[config.mk]
export PLATFORM = ihp-sg13g2
export DESIGN_NAME = mem_io_bridge
export DESIGN_NICKNAME = d
export VERILOG_FILES = /design/src/rtl/bridge_pkg.sv /design/src/rtl/bridge_addr_decode.sv /design/src/rtl/mem_io_bridge.sv
export SDC_FILE = /design/constraint.sdc
export NUM_CORES = 1
export LEC_CHECK = 0
export BUFFER_PORTS_ARGS = -buffer_cell sg13g2_buf_2
export CAP_MARGIN = 30
export CORE_MARGIN = 22
export CORE_UTILIZATION = 45
export CTS_CLUSTER_DIAMETER = 30
export DETAILED_ROUTE_END_ITERATION = 10
export PLACE_DENSITY_LB_ADDON = 0.08
export SYNTH_ARGS = -nofsm -noshare
export SYNTH_HDL_FRONTEND = slang
export SYNTH_SLANG_ARGS = --single-unit
[constraint.sdc]
create_clock -name clk -period 1.2 [get_ports clk]
set_input_delay 0.24 -clock clk [delete_from_list [all_inputs] [get_ports clk]]
set_output_delay 0.24 -clock clk [all_outputs]
set_load 0.01 [all_outputs]
[src/rtl/bridge_pkg.sv]
// Shared types and helpers for the core-to-memory/I/O bridge.
package bridge_pkg;

    typedef enum logic [2:0] {
        IDLE     = 3'd0,
        RAM_ACC  = 3'd1,
        RAM_WAIT = 3'd2,
        IO_WAIT  = 3'd3,
        DONE     = 3'd4,
        ERR      = 3'd5
    } state_e;

    typedef enum logic [1:0] {
        TGT_RAM  = 2'd0,
        TGT_IO   = 2'd1,
        TGT_NONE = 2'd2
    } target_e;

    // Ceiling log2, never less than 1 so it can size a vector directly.
    function automatic int clog2(input int value);
        int res;
        int v;
        res = 0;
        v   = value - 1;
        while (v > 0) begin
            res = res + 1;
            v   = v >> 1;
        end
        return (res < 1) ? 1 : res;
    endfunction

endpackage

[src/rtl/bridge_addr_decode.sv]
// Combinational address decoder: RAM vs. I/O channel vs. unmapped,
// plus channel index and register offset inside the channel.
module bridge_addr_decode
    import bridge_pkg::*;
#(
    parameter int                ADDR_W     = 16,
    parameter int                NUM_IO     = 4,
    parameter logic [ADDR_W-1:0] IO_BASE    = 16'hFF00,
    parameter int                IO_CH_BITS = 4,
    parameter int                CH_W       = 2
)(
    input  logic [ADDR_W-1:0]     adr,
    output target_e               tgt,
    output logic [CH_W-1:0]       ch,
    output logic [IO_CH_BITS-1:0] ofs
);

    logic [ADDR_W-1:0] rel_s;
    logic [ADDR_W-1:0] chan_s;

    // Classify the address and split I/O space into channel and offset
    always_comb begin
        rel_s  = adr - IO_BASE;
        chan_s = rel_s >> IO_CH_BITS;
        ch     = chan_s[CH_W-1:0];
        ofs    = rel_s[IO_CH_BITS-1:0];
        if (adr < IO_BASE) begin
            tgt = TGT_RAM;
        end else if (chan_s < ADDR_W'(NUM_IO)) begin
            tgt = TGT_IO;
        end else begin
            tgt = TGT_NONE;
        end
    end

endmodule

[src/rtl/mem_io_bridge.sv]
// Bridge between the core control FSM and unified RAM / NUM_IO I/O channels.
// RAM accesses use a fixed read latency; I/O accesses use req/ack with timeout.
// All outputs are registered and decoded from the state being entered.
module mem_io_bridge
    import bridge_pkg::*;
#(
    parameter int                DATA_W     = 16,
    parameter int                ADDR_W     = 16,
    parameter int                NUM_IO     = 4,
    parameter logic [ADDR_W-1:0] IO_BASE    = 16'hFF00,
    parameter int                IO_CH_BITS = 4,
    parameter int                RAM_LAT    = 1,
    parameter int                TIMEOUT    = 255
)(
    input  logic                     clk,
    input  logic                     rst,
    input  logic                     cpu_req,
    input  logic                     cpu_we,
    input  logic [ADDR_W-1:0]        cpu_adr,
    input  logic [DATA_W-1:0]        cpu_wdata,
    output logic [DATA_W-1:0]        cpu_rdata,
    output logic                     cpu_ack,
    output logic                     cpu_err,
    output logic                     busy,
    output logic [ADDR_W-1:0]        ram_adr,
    output logic [DATA_W-1:0]        ram_wdata,
    output logic                     ram_we,
    output logic                     ram_re,
    input  logic [DATA_W-1:0]        ram_rdata,
    output logic [NUM_IO-1:0]        io_sel,
    output logic                     io_we,
    output logic [IO_CH_BITS-1:0]    io_adr,
    output logic [DATA_W-1:0]        io_wdata,
    input  logic [NUM_IO*DATA_W-1:0] io_rdata,
    input  logic [NUM_IO-1:0]        io_ack
);

    localparam int CH_W  = clog2(NUM_IO);
    localparam int TO_W  = clog2(TIMEOUT + 1);
    localparam int LAT_W = clog2(RAM_LAT + 1);
    // One counter serves both the RAM latency and the I/O timeout.
    localparam int CNT_W = (TO_W > LAT_W) ? TO_W : LAT_W;
    localparam logic [CNT_W-1:0] TO_MAX   = CNT_W'(TIMEOUT);
    localparam logic [CNT_W-1:0] LAT_LAST = CNT_W'(RAM_LAT - 1);

    state_e                state_r, state_nxt_s;
    target_e               dec_tgt_s, tgt_r, acc_tgt_s;
    logic [CH_W-1:0]       dec_ch_s, ch_r, acc_ch_s;
    logic [IO_CH_BITS-1:0] dec_ofs_s, ofs_r, acc_ofs_s;
    logic                  we_r, acc_we_s;
    logic [ADDR_W-1:0]     adr_r, acc_adr_s;
    logic [DATA_W-1:0]     wdata_r, acc_wdata_s;
    logic [CNT_W-1:0]      cnt_r, cnt_nxt_s, cnt_inc_s;
    logic [DATA_W-1:0]     cap_r, cap_nxt_s;
    logic                  sel_ack_s, io_hit_s;
    logic [DATA_W-1:0]     sel_rdata_s;
    logic [NUM_IO-1:0]     sel_oh_s;
    logic                  ram_acc_s, ram_hold_s, io_act_s;

    bridge_addr_decode #(
        .ADDR_W     (ADDR_W),
        .NUM_IO     (NUM_IO),
        .IO_BASE    (IO_BASE),
        .IO_CH_BITS (IO_CH_BITS),
        .CH_W       (CH_W)
    ) u_decode (
        .adr (cpu_adr),
        .tgt (dec_tgt_s),
        .ch  (dec_ch_s),
        .ofs (dec_ofs_s)
    );

    // Access attributes: live request while accepting, latched copy afterwards
    always_comb begin
        if (state_r == IDLE) begin
            acc_tgt_s   = dec_tgt_s;
            acc_ch_s    = dec_ch_s;
            acc_ofs_s   = dec_ofs_s;
            acc_we_s    = cpu_we;
            acc_adr_s   = cpu_adr;
            acc_wdata_s = cpu_wdata;
        end else begin
            acc_tgt_s   = tgt_r;
            acc_ch_s    = ch_r;
            acc_ofs_s   = ofs_r;
            acc_we_s    = we_r;
            acc_adr_s   = adr_r;
            acc_wdata_s = wdata_r;
        end
    end

    // Channel select one-hot plus ack/read-data of the latched channel only
    always_comb begin
        sel_ack_s   = 1'b0;
        sel_rdata_s = '0;
        sel_oh_s    = '0;
        for (int k = 0; k < NUM_IO; k++) begin
            sel_oh_s[k] = (acc_ch_s == CH_W'(k));
            sel_ack_s   = sel_ack_s | (io_ack[k] & (ch_r == CH_W'(k)));
            sel_rdata_s = sel_rdata_s |
                          (io_rdata[k*DATA_W +: DATA_W] & {DATA_W{ch_r == CH_W'(k)}});
        end
        // Truncated channel bits of an unmapped address must never match.
        io_hit_s  = sel_ack_s & (tgt_r == TGT_IO);
        cnt_inc_s = (cnt_r == TO_MAX) ? cnt_r : cnt_r + CNT_W'(1);
    end

    // Next-state, counter and data-capture logic
    always_comb begin
        state_nxt_s = state_r;
        cnt_nxt_s   = cnt_r;
        cap_nxt_s   = cap_r;
        case (state_r)
            IDLE: begin
                if (cpu_req) begin
                    cnt_nxt_s = '0;
                    cap_nxt_s = '0;
                    // Unmapped accesses pass one cycle through IO_WAIT with no
                    // channel selected, so their error lands like a RAM write ack.
                    if (dec_tgt_s == TGT_RAM) begin
                        state_nxt_s = RAM_ACC;
                    end else begin
                        state_nxt_s = IO_WAIT;
                    end
                end else begin
                    state_nxt_s = IDLE;
                end
            end
            RAM_ACC: begin
                cnt_nxt_s = '0;
                if (we_r) begin
                    state_nxt_s = DONE;
                end else begin
                    state_nxt_s = RAM_WAIT;
                end
            end
            RAM_WAIT: begin
                if (cnt_r == LAT_LAST) begin
                    cap_nxt_s   = ram_rdata;
                    state_nxt_s = DONE;
                end else begin
                    cnt_nxt_s   = cnt_inc_s;
                end
            end
            IO_WAIT: begin
                cnt_nxt_s = cnt_inc_s;
                if (tgt_r != TGT_IO) begin
                    state_nxt_s = ERR;
                end else if (io_hit_s) begin
                    cap_nxt_s   = we_r ? '0 : sel_rdata_s;
                    state_nxt_s = DONE;
                end else if (cnt_inc_s == TO_MAX) begin
                    state_nxt_s = ERR;
                end else begin
                    state_nxt_s = IO_WAIT;
                end
            end
            DONE:    state_nxt_s = IDLE;
            ERR:     state_nxt_s = IDLE;
            default: state_nxt_s = IDLE;
        endcase
        ram_acc_s  = (state_nxt_s == RAM_ACC);
        ram_hold_s = ram_acc_s | (state_nxt_s == RAM_WAIT);
        io_act_s   = (state_nxt_s == IO_WAIT) & (acc_tgt_s == TGT_IO);
    end

    // State, counter and capture registers
    always_ff @(posedge clk or negedge rst) begin
        if (!rst) begin
            state_r <= IDLE;
            cnt_r   <= '0;
            cap_r   <= '0;
        end else begin
            state_r <= state_nxt_s;
            cnt_r   <= cnt_nxt_s;
            cap_r   <= cap_nxt_s;
        end
    end

    // Latch request attributes and decode results on acceptance
    always_ff @(posedge clk or negedge rst) begin
        if (!rst) begin
            tgt_r   <= TGT_RAM;
            ch_r    <= '0;
            ofs_r   <= '0;
            we_r    <= 1'b0;
            adr_r   <= '0;
            wdata_r <= '0;
        end else if ((state_r == IDLE) && cpu_req) begin
            tgt_r   <= dec_tgt_s;
            ch_r    <= dec_ch_s;
            ofs_r   <= dec_ofs_s;
            we_r    <= cpu_we;
            adr_r   <= cpu_adr;
            wdata_r <= cpu_wdata;
        end
    end

    // Registered outputs, decoded from the state being entered
    always_ff @(posedge clk or negedge rst) begin
        if (!rst) begin
            busy      <= 1'b0;
            cpu_ack   <= 1'b0;
            cpu_err   <= 1'b0;
            cpu_rdata <= '0;
            ram_we    <= 1'b0;
            ram_re    <= 1'b0;
            ram_adr   <= '0;
            ram_wdata <= '0;
            io_sel    <= '0;
            io_we     <= 1'b0;
            io_adr    <= '0;
            io_wdata  <= '0;
        end else begin
            busy    <= (state_nxt_s != IDLE);
            cpu_ack <= (state_nxt_s == DONE);
            cpu_err <= (state_nxt_s == ERR);
            case (state_nxt_s)
                DONE:    cpu_rdata <= cap_nxt_s;
                ERR:     cpu_rdata <= {DATA_W{1'b1}};
                default: cpu_rdata <= '0;
            endcase
            ram_we    <= ram_acc_s & acc_we_s;
            ram_re    <= ram_acc_s & ~acc_we_s;
            ram_adr   <= ram_hold_s ? acc_adr_s : '0;
            ram_wdata <= (ram_acc_s & acc_we_s) ? acc_wdata_s : '0;
            io_sel    <= io_act_s ? sel_oh_s : '0;
            io_we     <= io_act_s & acc_we_s;
            io_adr    <= io_act_s ? acc_ofs_s : '0;
            io_wdata  <= (io_act_s & acc_we_s) ? acc_wdata_s : '0;
        end
    end

endmodule

# == Yosys cells after proc, flatten, opt, wreduce, memory -nomap -nowiden ==
# Cells that the tools add are included.
# totals
regBits,146
out_inout_bits,78
elab_cells,108
# op_classes
add_sub_neg,2
order_cmp,2
n_eq_ne,21
mux,32
n_bitwise,21
n_reduce_logical,9
# ops
op,n
$mux W16,10
$and A16 B16 Y16,4
$or A16 B16 Y16,3
$pmux W16 S3,1
$pmux W16 S2,1
$pmux W8 S4,1
$mux W8,3
$mux W3,6
$eq A8 B8 Y1 const B,2
$lt A16 B16 Y1 const B,1
$sub A16 B16 Y16 const B,1
$eq A3 B2 Y1 const B,4
$lt A12 B3 Y1 const B,1
$mux W4,3
$pmux W3 S4,1
$mux W2,5
$and A1 B1 Y1,9
$add A8 B1 Y8 const B,1
$eq A2 B1 Y1 const B,4
$eq A2 B2 Y1 const B,4
$logic_not A8 Y1,1
$eq A3 B1 Y1 const B,2
$eq A3 B3 Y1 const B,2
$logic_not A2 Y1,3
other kinds (10),14

# == Logic depth before layout (Yosys ltp) ==
# Gate-level depths: netlist of run 1.
# logic_depth
ltp_word,13
mapped_depth,10
mapped_depth_nobuf,6

# == Cells and area by module ==
# Synthesis of run 1 repeated with hierarchy kept, for this count alone.
# hier_totals
cells_unflattened,641
area_unflattened_um2,12673.8
# modules_own_cells
module,instances,cells_each,area_per_inst_um2,seq_area_each_um2
mem_io_bridge,1,630,12570.4,7152.4
bridge_addr_decode,1,11,103.4,0.0

# == Worst setup path after synthesis of run 1 ==
# OpenSTA, ideal clock, no wires.
# synth_timing
kind,register to register
startpoint,reg ch_r[0]
endpoint,reg io_adr[0]
setup_time_ps,120
t_arrival_ps,1103
required_time_ps,1080
path_slack_ps,-23
path_stages_with_launch,11
path_buffers,5
period_less_slack_ps,1223
path_cell_list,dfrbpq_1 > buf_8 > mux2_1 > nand3_1 > buf_8 > and3_2 > buf_8 > o21ai_1 > buf_8 > buf_16 > nor3_2
# synth_between
elab_chain_cells,12
word_cells_on_any_way,18
# synth_rtl
item,line,source
start: declaration,mem_io_bridge.sv:48,"logic [CH_W-1:0] dec_ch_s, ch_r, acc_ch_s;"
start signal: assignment,mem_io_bridge.sv:191,ch_r <= dec_ch_s;
$eq A2 B1 Y1 / $logic_not A2 Y1 (equally long branches),mem_io_bridge.sv:99,sel_ack_s = sel_ack_s | (io_ack[k] & (ch_r == CH_W'(k)));
$and A1 B1 Y1,mem_io_bridge.sv:99,
$or A1 B1 Y1 (2 in series),mem_io_bridge.sv:99,
$or A1 B1 Y1 *,mem_io_bridge.sv:99,
$and A1 B1 Y1 *,mem_io_bridge.sv:104,io_hit_s = sel_ack_s & (tgt_r == TGT_IO);
$mux W3 *,mem_io_bridge.sv:149,end else if (io_hit_s) begin
$mux W3 *,mem_io_bridge.sv:147,if (tgt_r != TGT_IO) begin
$pmux W3 S4 *,mem_io_bridge.sv:113,case (state_r)
$eq A3 B2 Y1 *,mem_io_bridge.sv:164,io_act_s = (state_nxt_s == IO_WAIT) & (acc_tgt_s == TGT_IO);
$and A1 B1 Y1 *,mem_io_bridge.sv:164,
$mux W4 *,mem_io_bridge.sv:229,io_adr <= io_act_s ? acc_ofs_s : '0;
end signal: assignment,mem_io_bridge.sv:229,
end: declaration,mem_io_bridge.sv:32,"output logic [IO_CH_BITS-1:0] io_adr,"
# Mark *: on every way between the ends. The rest lies on a longest branch, timed or not.
# A chain may end at the register's enable or synchronous reset.

# == Worst setup path in the final report of run 1 ==
# layout_timing
startpoint,reg state_r[2]
endpoint,reg io_sel[1]
# layout_between
elab_chain_cells,5
word_cells_on_any_way,13
# layout_rtl
item,line,source
start: declaration,mem_io_bridge.sv:46,"state_e state_r, state_nxt_s;"
start signal: assignment,mem_io_bridge.sv:174,state_r <= state_nxt_s;
$eq A3 B2 Y1 (tied with other cells),mem_io_bridge.sv:113,
$pmux W3 S4 / $mux W2 (equally long branches),"mem_io_bridge.sv:113, mem_io_bridge.sv:75",
$eq A3 B2 Y1 / $eq A2 B1 Y1 (equally long branches),mem_io_bridge.sv:164,
$and A1 B1 Y1,mem_io_bridge.sv:164,
$mux W4 *,mem_io_bridge.sv:227,io_sel <= io_act_s ? sel_oh_s : '0;
end signal: assignment,mem_io_bridge.sv:227,
end: declaration,mem_io_bridge.sv:30,"output logic [NUM_IO-1:0] io_sel,"
# Marks and branches as above.

==> flow_summary.json, run 1 <==
{
  "status": "complete, but fails checks",
  "violations": "max-fanout violations, negative setup slack",
  "holdCritPathClass": "input pin to flip-flop",
  "finish.utilization_pct": 64.4,
  "critPathMaxStageDelay_ps": 210,
  "clkTransAtPathRegs_ps": 30,
  "synth_cell_types": 33,
  "combPwrFrac_pct": 32.8,
  "drt_first_pass_iters": 4,
  "gp_congestion": 0.611,
  "synth_compound_area_share_pct": 7.43,
  "critPathBufInv": 2,
  "critPathCaptureType": "flip-flop",
  "worst_r2r_path_depth": 7,
  "fin_area_mm2": 0.0179,
  "insertion_delay_ps": 370,
  "top_layer": "Metal4",
  "swShare_pct": 24.9,
  "wl_metal2_um": 15000,
  "ys.warnings.count": 1,
  "die_y_um": 212,
  "first_iter_violations": 261,
  "clkPwrFrac_pct": 26.8,
  "wirelength_um": 28700,
  "routedWlPerCell_um": 27.7,
  "num_rows": 44,
  "cp_top_family": "simple AND/OR/NAND/NOR gates",
  "synth_comb_area_leader": "simple AND/OR/NAND/NOR gates",
  "synth_simple_gate_area_share_pct": 18.8,
  "drc": 0,
  "post-place-ws_ps": -331,
  "hold_viol": 0,
  "synth_nets": 765,
  "drtAntennaViolNets": 0,
  "rsz0062_at_grt": "yes",
  "fillers": 1353,
  "setup_ws_ps": -57.3,
  "num_tap_cells": 0,
  "grtUsageTotal_pct": 8.37,
  "synth_cells": 645,
  "p_leak_nw": 780,
  "fin_nets": 1147,
  "power_density_mw_per_mm2": 1170,
  "muxShareOfSynthArea_pct": 12.3,
  "die_width_um": 212,
  "dp_hpwl_um": 22300,
  "finalSetupViolations": 36,
  "io_pins": 198,
  "synth-xor-area-share_pct": 0,
  "path_cells": "nand2b_1 -> nor2_1 -> and3_2 -> o21ai_1 -> buf_8 -> buf_16 -> nor3_2",
  "switchingPower_w": 0.00523,
  "h-tree-depth": 5,
  "die_area_mm2": 0.0449,
  "drv_fanout": 1,
  "worstSetupPathType": "flip-flop to flip-flop",
  "port_buffers": 197,
  "grt_overflow_total": 0,
  "drive_gt1_share_pct": 41.2,
  "pwr-share-seq_pct": 40.3,
  "antenna_found_initial": 0,
  "required_ps": 1430,
  "fin_crit_sh_pct": 105,
  "clk_path_buf_depth": 3,
  "start_kind": "flip-flop",
  "min_path_cells": 2,
  "num_vias": 5897,
  "placed_cell_area_mm2": 0.0154,
  "grt_pass1_vias": 6303,
  "core_region_area_mm2": 0.0279,
  "period_minus_slack_ps": 1260,
  "seq_area_mm2": 0.00686,
  "critPathMaxFanout": 8,
  "p_int_w": 0.0158,
  "hold_ws_ps": 71.5,
  "cap_viol_max_count": 0,
  "dr_wl_metal4_um": 418,
  "tritoncts": "done",
  "syn_area_per_cell_um2": 19.7,
  "post_cts_hold_buffer_count": 0,
  "area_delta_synth_final_pct": 41.3,
  "multi_input_area_mm2": 0.00515,
  "critical_path.slowest_cell": "dfrbpq_1",
  "cts_sinks": 140,
  "arrival_ps": 1490,
  "p_total_w": 0.0210,
  "via_per_inst": 5.69,
  "slew_headroom_pct": 89.7,
  "diodes": 0,
  "irDropWorstVdd_mv": 12.2,
  "root_buffer": "buf_8",
  "grt_max_degree": 17,
  "synth_seq_cells": 140,
  "report.final.slew_viol_count": 0,
  "fmax_mhz": 795,
  "metal3WireLength_um": 13200,
  "finClkSkew_ps": 15.6,
  "initial_utilization_pct": 45.5,
  "worst_pin_slew_ps": 259,
  "cp.depth": 7,
  "synth.yosys.seq_area_share_pct": 54.0,
  "grt_pass1_wl_um": 42900,
  "numCtsBuffers": 49,
  "netlist_area_mm2": 0.0127
}
==> per-stage QoR <==
step | cells | setup TNS (ps)
2_1_floorplan | 645 | -365
4_1_cts | 1026 | -1040
6_report | 1037 | -715
3_3_place_gp | 953 | -8580
3_5_place_dp | 954 | -14460
5_1_grt | 1037 | -6500
==> sequential cells by signal (all words and copies together) (netlist names) <==
register	count
io_wdata	16
cpu_err	1
io_sel	4
cpu_ack	1
we_r	1
wdata_r	16
cap_r	16
adr_r	12
ch_r	1
busy	1
cpu_rdata	16
cnt_r	8
ram_adr	16
ofs_r	3
io_we	1
ram_wdata	16
io_adr	4
ram_we	1
state_r	3
tgt_r	2
ram_re	1
==> worst register-to-register path: stages, from the launching register on <==
cell	delay, ps
dfrbpq_1	210
nand2b_1	150
nor2_1	140
and3_2	210
o21ai_1	110
buf_8	120
buf_16	90
nor3_2	100
==> final timing paths <==
check | from | slack [ps] | endpoint
min | cpu_wdata[12] | 70 | wdata_r[12]$_DFFE_PN0P_
min reg2reg | cap_r[10]$_DFF_PN0_ | 290 | cap_r[10]$_DFF_PN0_
max in group asynchronous | rst | 690 | cnt_r[6]$_DFFE_PN0P_
min in group asynchronous | rst | 150 | ofs_r[1]$_DFFE_PN0P_
max | state_r[2]$_DFF_PN0_ | -60 | io_sel[1]$_DFF_PN0_
max reg2reg | state_r[2]$_DFF_PN0_ | -60 | io_sel[1]$_DFF_PN0_
==> synthesized netlist by cell type <==
cell type | number | area [um2]
nand2_1 | 96 | 697
a22oi_1 | 4 | 43.4
mux4_1 | 1 | 38.1
nand2_2 | 1 | 10.9
or2_1 | 2 | 18.1
mux2_1 | 84 | 1520
nor2b_1 | 6 | 54.4
nor4_1 | 12 | 131
nand2b_2 | 1 | 14.5
inv_1 | 17 | 92.5
buf_8 | 15 | 354
nand2b_1 | 4 | 36.3
buf_1 | 9 | 65.3
or3_1 | 3 | 38.1
buf_4 | 13 | 189
buf_2 | 17 | 154
a21oi_1 | 44 | 399
and2_1 | 24 | 218
buf_16 | 2 | 90.7
a221oi_1 | 16 | 232
nand4_1 | 4 | 43.5
or4_1 | 2 | 29.0
and4_1 | 2 | 29.0
dfrbpq_1 | 140 | 6860
and3_2 | 1 | 12.7
nor2_1 | 44 | 319
nor3_1 | 9 | 81.6
a21oi_2 | 1 | 14.5
nor4_2 | 6 | 131
nor3_2 | 23 | 376
o21ai_1 | 28 | 254
and3_1 | 4 | 50.8
nand3_1 | 10 | 90.7
==> cell usage in the layout (no fill, tap or decap), types with 5 or more instances in the layout <==
cell type	instances
nor2_2	6
and2_1	22
a221oi_1	16
inv_1	28
nor4_2	16
nor2_1	38
nor3_2	27
buf_16	22
mux2_1	83
nand3_1	10
a21oi_1	28
nor3_1	5
buf_1	88
buf_2	237
o21ai_1	28
dfrbpq_1	137
buf_8	75
buf_4	14
a21oi_2	17
nand2_1	95
==> metal layers <==
metal   vias up  track usage, %
Metal3       72            13.9
Metal5        -               0
Metal2     2704            20.3
Metal4        0               0
Metal1     3121               -
==> power by group through the flow <==
stage                     sequential [W]  clock (W)  combinational (W)
final                            0.00848    0.00565            0.00690
after global routing             0.00857    0.00592            0.00747
after CTS                        0.00848    0.00569            0.00646
after detailed placement         0.00852          0            0.00607
after global placement           0.00849          0            0.00600
after floorplan                  0.00850          0            0.00400
==> repair_timing <==
action                     4_1_cts  5_1_grt
setup endpoints to repair       75       85
pin swaps                       39       64
resized for setup               42       66
gates cloned                     0        0
setup buffers                   11       11
hold endpoints to repair         0        0
==> layout make-up <==
type	count	share of cell area, %
timing repair buffer	387	23.7
sequential	140	38.3
clock inverter	12	0.364
multi-input combinational	432	28.7
clock buffer	49	8.39
inverter	17	0.546
==> kinds of logic after synthesis <==
family,after synthesis
AO/OA/AOI/OAI,93
buffers and inverters,73
flip-flops,140
multiplexers,85
AND/OR/NAND/NOR,254
(Power assumes the default switching activity.)
==> run 2: changes to the inputs <==
--- a/config.mk
+++ b/config.mk
@@ -11,7 +11,7 @@
 export CORE_UTILIZATION = 45
 export CTS_CLUSTER_DIAMETER = 30
 export DETAILED_ROUTE_END_ITERATION = 10
-export PLACE_DENSITY_LB_ADDON = 0.08
+export PLACE_DENSITY = 0.75
 export SYNTH_ARGS = -nofsm -noshare
 export SYNTH_HDL_FRONTEND = slang
 export SYNTH_SLANG_ARGS = --single-unit
==> constraint.sdc (replaced) <==
create_clock -name clk -period 1.1 [get_ports clk]
set_input_delay 0.22 -clock clk [delete_from_list [all_inputs] [get_ports clk]]
set_output_delay 0.22 -clock clk [all_outputs]
set_load 0.01 [all_outputs]
==> flow_summary.json, run 2 (synthesis gave the netlist of run 1 again) <==
{
  "status": "complete, but fails checks",
  "violations": "max-fanout violations, negative setup slack",
  "grtUsageTotal_pct": 8.61,
  "slew_headroom_pct": 89.9,
  "antenna_found_initial": 0,
  "grt_overflow_total": 0,
  "tritoncts": "done",
  "clk_path_buf_depth": 3,
  "critPathCaptureType": "flip-flop",
  "finalSetupViolations": 85,
  "report.final.slew_viol_count": 0,
  "rsz0062_at_grt": "yes",
  "holdCritPathClass": "input pin to flip-flop",
  "numCtsBuffers": 49,
  "finClkSkew_ps": 8.28,
  "clkTransAtPathRegs_ps": 30,
  "worst_pin_slew_ps": 254,
  "root_buffer": "buf_8",
  "die_y_um": 212,
  "insertion_delay_ps": 370,
  "whs_endpoint": "ram_adr[4]$_DFF_PN0_",
  "grt_pass1_wl_um": 43700,
  "drt_first_pass_iters": 4,
  "drive_gt1_share_pct": 43.4,
  "seq_area_mm2": 0.00687,
  "drc": 0,
  "setup_tns_ps": -7360,
  "cts_sinks": 140,
  "drtAntennaViolNets": 0,
  "fin_nets": 1151,
  "initial_utilization_pct": 45.5,
  "fillers": 1297,
  "fmax_mhz": 800,
  "arrival_ps": 1490,
  "cap_viol_max_count": 0,
  "first_iter_violations": 219,
  "die_area_mm2": 0.0449,
  "via_per_inst": 5.67,
  "num_vias": 5902,
  "fin_crit_sh_pct": 114,
  "r2r-end": "io_adr[2]$_DFF_PN0_",
  "drv_fanout": 1,
  "r2r_slack_ps": -150,
  "worstSetupPathType": "flip-flop to flip-flop",
  "hold_ws_ps": 64.2,
  "num_tap_cells": 0,
  "gp_congestion": 0.642,
  "worst_r2r_path_depth": 7,
  "final_cell_mix": "buf_2 (233), dfrbpq_1 (136), buf_1 (96)",
  "port_buffers": 197,
  "num_rows": 44,
  "grt_max_degree": 17,
  "r2r-start": "ch_r[0]$_DFFE_PN0P_",
  "required_ps": 1340,
  "setup_ws_ps": -150,
  "power_density_mw_per_mm2": 1290,
  "p_total_w": 0.0232,
  "period_minus_slack_ps": 1250,
  "io_pins": 198,
  "area_delta_synth_final_pct": 41.6,
  "core_region_area_mm2": 0.0279,
  "multi_input_area_mm2": 0.00524,
  "routedWlPerCell_um": 28.2,
  "critPathMaxFanout": 5,
  "die_width_um": 212,
  "wirelength_um": 29300,
  "diodes": 0,
  "dp_hpwl_um": 22100,
  "h-tree-depth": 5,
  "grt_pass1_vias": 6272,
  "p_leak_nw": 789,
  "min_path_cells": 3,
  "mostFrequentLayoutCell": "buf_2",
  "start_kind": "flip-flop",
  "hold_viol": 0,
  "min_from": "cpu_adr[4]",
  "irDropWorstVdd_mv": 20.4
}
## run 2: changes by cell type in the layout (fill, tap and decap cells not counted), sizes merged
cell,before,now
buf,436,440
## run 2: where the power goes
| part | internal [W] | total [W] | switching (W) |
|---|---|---|---|
| combinational | 0.00415 | 0.00781 | 0.00365 |
| clock | 0.00434 | 0.00617 | 0.00184 |
| sequential | 0.00885 | 0.00923 | 0.000374 |
## run 2: metrics by stage
step / setup slack, ps / utilization, % / instances / area (um2)
6_report: -150 / 64.5 / 1041 / 18000
3_5_place_dp: -300 / 56.1 / 960 / 15600
4_1_cts: -120 / 63.4 / 1033 / 17700
2_1_floorplan: -123 / - / 645 / 12900
5_1_grt: -215 / 64.5 / 1041 / 18000
3_3_place_gp: -270 / 56.1 / 960 / 15600
## run 2: cell type report
cell class,instances,area share [%]
sequential,140,38.2
inverter,17,0.565
clock buffer,49,8.37
timing repair buffer,391,23.3
clock inverter,12,0.363
multi-input combinational,432,29.2
## run 2: per-layer routing
| metal | wire length [um] | vias up | track usage (%) |
|---|---|---|---|
| Metal1 | - | 3138 | - |
| Metal2 | 14900 | 2679 | 20.4 |
| Metal3 | 13900 | 83 | 14.5 |
| Metal4 | 555 | 2 | 0.189 |
| Metal5 | 16 | - | 0 |
## run 2: how the worst max path moves through the flow
stage                               startpoint                       to  cells past startpoint
after floorplan            ch_r[0]$_DFFE_PN0P_      io_adr[0]$_DFF_PN0_                     10
after global placement             cpu_adr[15]      io_adr[2]$_DFF_PN0_                      9
after detailed placement           cpu_adr[15]      io_adr[3]$_DFF_PN0_                      9
after CTS                 cnt_r[0]$_DFFE_PN0P_   cpu_rdata[8]$_DFF_PN0_                      8
after global routing      cnt_r[0]$_DFFE_PN0P_  cpu_rdata[12]$_DFF_PN0_                      8
final                      ch_r[0]$_DFFE_PN0P_      io_adr[2]$_DFF_PN0_                      7
## run 2: repair_timing
action / 4_1_cts / 5_1_grt
pin swaps: 57 / 25
hold buffers: 0 / 0
gates resized for setup: 62 / 49
setup buffers: 13 / 8
endpoints found under the setup margin: 97 / 108
## run 2: worst max-delay path: stages, from the launching register on
cell and delay [ps]:
dfrbpq_2 200, mux2_1 140, nand3_1 130, and3_2 180
o21ai_1 170, buf_4 190, buf_8 90, nor3_2 40
==> run 3: changes to the inputs <==
--- a/config.mk
+++ b/config.mk
@@ -7,11 +7,12 @@
 export LEC_CHECK = 0
 export BUFFER_PORTS_ARGS = -buffer_cell sg13g2_buf_2
 export CAP_MARGIN = 30
+export CORE_ASPECT_RATIO = 0.6
 export CORE_MARGIN = 22
 export CORE_UTILIZATION = 45
 export CTS_CLUSTER_DIAMETER = 30
 export DETAILED_ROUTE_END_ITERATION = 10
-export PLACE_DENSITY = 0.75
+export PLACE_DENSITY = 0.72
 export SYNTH_ARGS = -nofsm -noshare
 export SYNTH_HDL_FRONTEND = slang
 export SYNTH_SLANG_ARGS = --single-unit
==> constraint.sdc (replaced) <==
create_clock -name clk -period 1.2 [get_ports clk]
set_input_delay 0.24 -clock clk [delete_from_list [all_inputs] [get_ports clk]]
set_output_delay 0.24 -clock clk [all_outputs]
set_load 0.01 [all_outputs]
==> flow_summary.json, run 3 (synthesis gave the netlist of run 1 again) <==
{
  "status": "complete, but fails checks",
  "violations": "max-fanout violations, negative setup slack",
  "required_ps": 1440,
  "r2r-start": "tgt_r[0]$_DFFE_PN0P_",
  "seq_area_mm2": 0.00686,
  "tritoncts": "done",
  "antenna_found_initial": 0,
  "path_cells": "nor2b_2 -> nand3_1 -> buf_4 -> buf_8 -> buf_8 -> a221oi_1 -> buf_2 -> nor4_2 -> a21oi_1",
  "port_buffers": 197,
  "insertion_delay_ps": 360,
  "critPathBufInv": 4,
  "root_buffer": "buf_8",
  "holdCritPathClass": "input pin to flip-flop",
  "fin_area_mm2": 0.0178,
  "rsz0062_at_grt": "yes",
  "wl_metal2_um": 17700,
  "grt_pass1_wl_um": 45800,
  "crit_end": "cpu_rdata[3]$_DFF_PN0_",
  "fin_nets": 1138,
  "area_delta_synth_final_pct": 39.9,
  "finClkSkew_ps": 7.78,
  "cp_top_family": "buffers and inverters",
  "die_y_um": 174,
  "dp_hpwl_um": 23600,
  "worstSetupPathType": "flip-flop to flip-flop",
  "setup_ws_ps": -76.7,
  "placed_cell_area_mm2": 0.0153,
  "numCtsBuffers": 49,
  "power_density_mw_per_mm2": 1190,
  "r2r_slack_ps": -80,
  "drtAntennaViolNets": 0,
  "critPathMaxFanout": 5,
  "num_vias": 6043,
  "wirelength_um": 30700,
  "multi_input_area_mm2": 0.00513,
  "num_tap_cells": 0,
  "diodes": 0,
  "hold_viol": 0,
  "p_leak_nw": 792,
  "drt_first_pass_iters": 4,
  "finalSetupViolations": 61,
  "cap_viol_max_count": 0,
  "drive_gt1_share_pct": 41.6,
  "arrival_ps": 1510,
  "metal3WireLength_um": 12400,
  "critPathMaxStageDelay_ps": 180,
  "worst_pin_slew_ps": 253,
  "via_per_inst": 5.88,
  "critPathCaptureType": "flip-flop",
  "mostFrequentLayoutCell": "buf_2",
  "grt_max_degree": 17,
  "min_from": "cpu_wdata[4]",
  "final_cell_mix": "buf_2 (233), dfrbpq_1 (137), nand2_1 (91), buf_1 (91), mux2_1 (83)",
  "routedWlPerCell_um": 29.9,
  "fmax_mhz": 783,
  "num_rows": 34,
  "worst_r2r_path_depth": 9,
  "drv_fanout": 1,
  "initial_utilization_pct": 45.6,
  "critical_path.slowest_cell": "dfrbpq_1",
  "grt_overflow_total": 0,
  "period_minus_slack_ps": 1280,
  "h-tree-depth": 5,
  "die_area_mm2": 0.0454,
  "slew_headroom_pct": 89.9,
  "start_kind": "flip-flop",
  "cts_sinks": 140,
  "core_region_area_mm2": 0.0278,
  "die_width_um": 261,
  "first_iter_violations": 233,
  "gp_congestion": 0.524,
  "grt_pass1_vias": 6444,
  "cp-startpoint": "tgt_r[0]$_DFFE_PN0P_",
  "dr_wl_metal4_um": 534,
  "fin_crit_sh_pct": 106,
  "clkTransAtPathRegs_ps": 30,
  "hold_ws_ps": 77.8,
  "r2r-end": "cpu_rdata[3]$_DFF_PN0_",
  "grtUsageTotal_pct": 8.71,
  "io_pins": 198,
  "fillers": 1325,
  "drc": 0,
  "irDropWorstVdd_mv": 25.1,
  "clk_path_buf_depth": 3,
  "report.final.slew_viol_count": 0,
  "cp.depth": 9,
  "cpMostUsedCell": "buf_8"
}
-- run 3: cell types whose count changed in the layout (fill, tap and decap cells not counted), moves of 3 or more --
cell / before / now
buf_4: 21 / 15
buf_1: 96 / 91
buf_8: 69 / 64
nand2_2: 12 / 6
nand2_1: 85 / 91
nor4_1: 1 / 8
nor4_2: 17 / 10
buf_16: 21 / 24
a21oi_2: 18 / 15
a21oi_1: 27 / 30
-- run 3: cell type report --
cell class                 instances  area share (%)
sequential                       140            38.7
multi-input combinational        432            28.9
timing repair buffer             378            23.0
clock buffer                      49            8.47
inverter                          17           0.562
clock inverter                    12           0.368
-- run 3: how the worst min path moves through the flow --
stage | end | slack [ps] | cells past startpoint
after floorplan | tgt_r[1]$_DFFE_PN0P_ | 270 | 2
after global placement | ram_adr[7]$_DFF_PN0_ | 290 | 2
after detailed placement | ram_adr[15]$_DFF_PN0_ | 290 | 2
after CTS | ram_adr[15]$_DFF_PN0_ | 50 | 3
after global routing | wdata_r[4]$_DFFE_PN0P_ | 50 | 2
final | wdata_r[4]$_DFFE_PN0P_ | 80 | 2
-- run 3: repair_timing --
item                       CTS  global route
hold buffers                 0             0
pin swaps                   36            40
setup endpoints to repair   98           120
setup buffers               14            19
gates resized for setup     19            79
hold endpoints to repair     0             0
-- run 3: worst register-to-register path, stage delays in order, from the launching register on --
cell and delay, ps:
dfrbpq_1 180, nor2b_2 160, nand3_1 140, buf_4 130
buf_8 90, buf_8 70, a221oi_1 150, buf_2 130
nor4_2 50, a21oi_1 60
-- run 3: report_power, final --
part	switching (W)	internal [W]	total [W]
logic	0.00333	0.00366	0.00699
registers	0.000354	0.00811	0.00847
clock network	0.00170	0.00398	0.00568
-- run 3: through the flow --
stage / setup slack (ps) / std cells / power, W / utilization [%] / TNS, ps
6_report: -76.7 / 1028 / 0.0211 / 63.8 / -2180
4_1_cts: -47.7 / 1013 / 0.0205 / 61.7 / -1070
3_3_place_gp: -136 / 938 / 0.0146 / 55.0 / -7640
5_1_grt: -174 / 1028 / 0.0221 / 63.8 / -6930
3_5_place_dp: -164 / 938 / 0.0147 / 55.0 / -9100
2_1_floorplan: -23.5 / 645 / 0.0125 / - / -365
-- run 3: metal layers --
layer | vias to the layer above | track usage (%) | share of wire, %
Metal1 | 3102 | - | -
Metal2 | 2841 | 22.9 | 58
Metal5 | - | 0 | 0
Metal3 | 100 | 13.1 | 40
Metal4 | 0 | 0 | 1.7
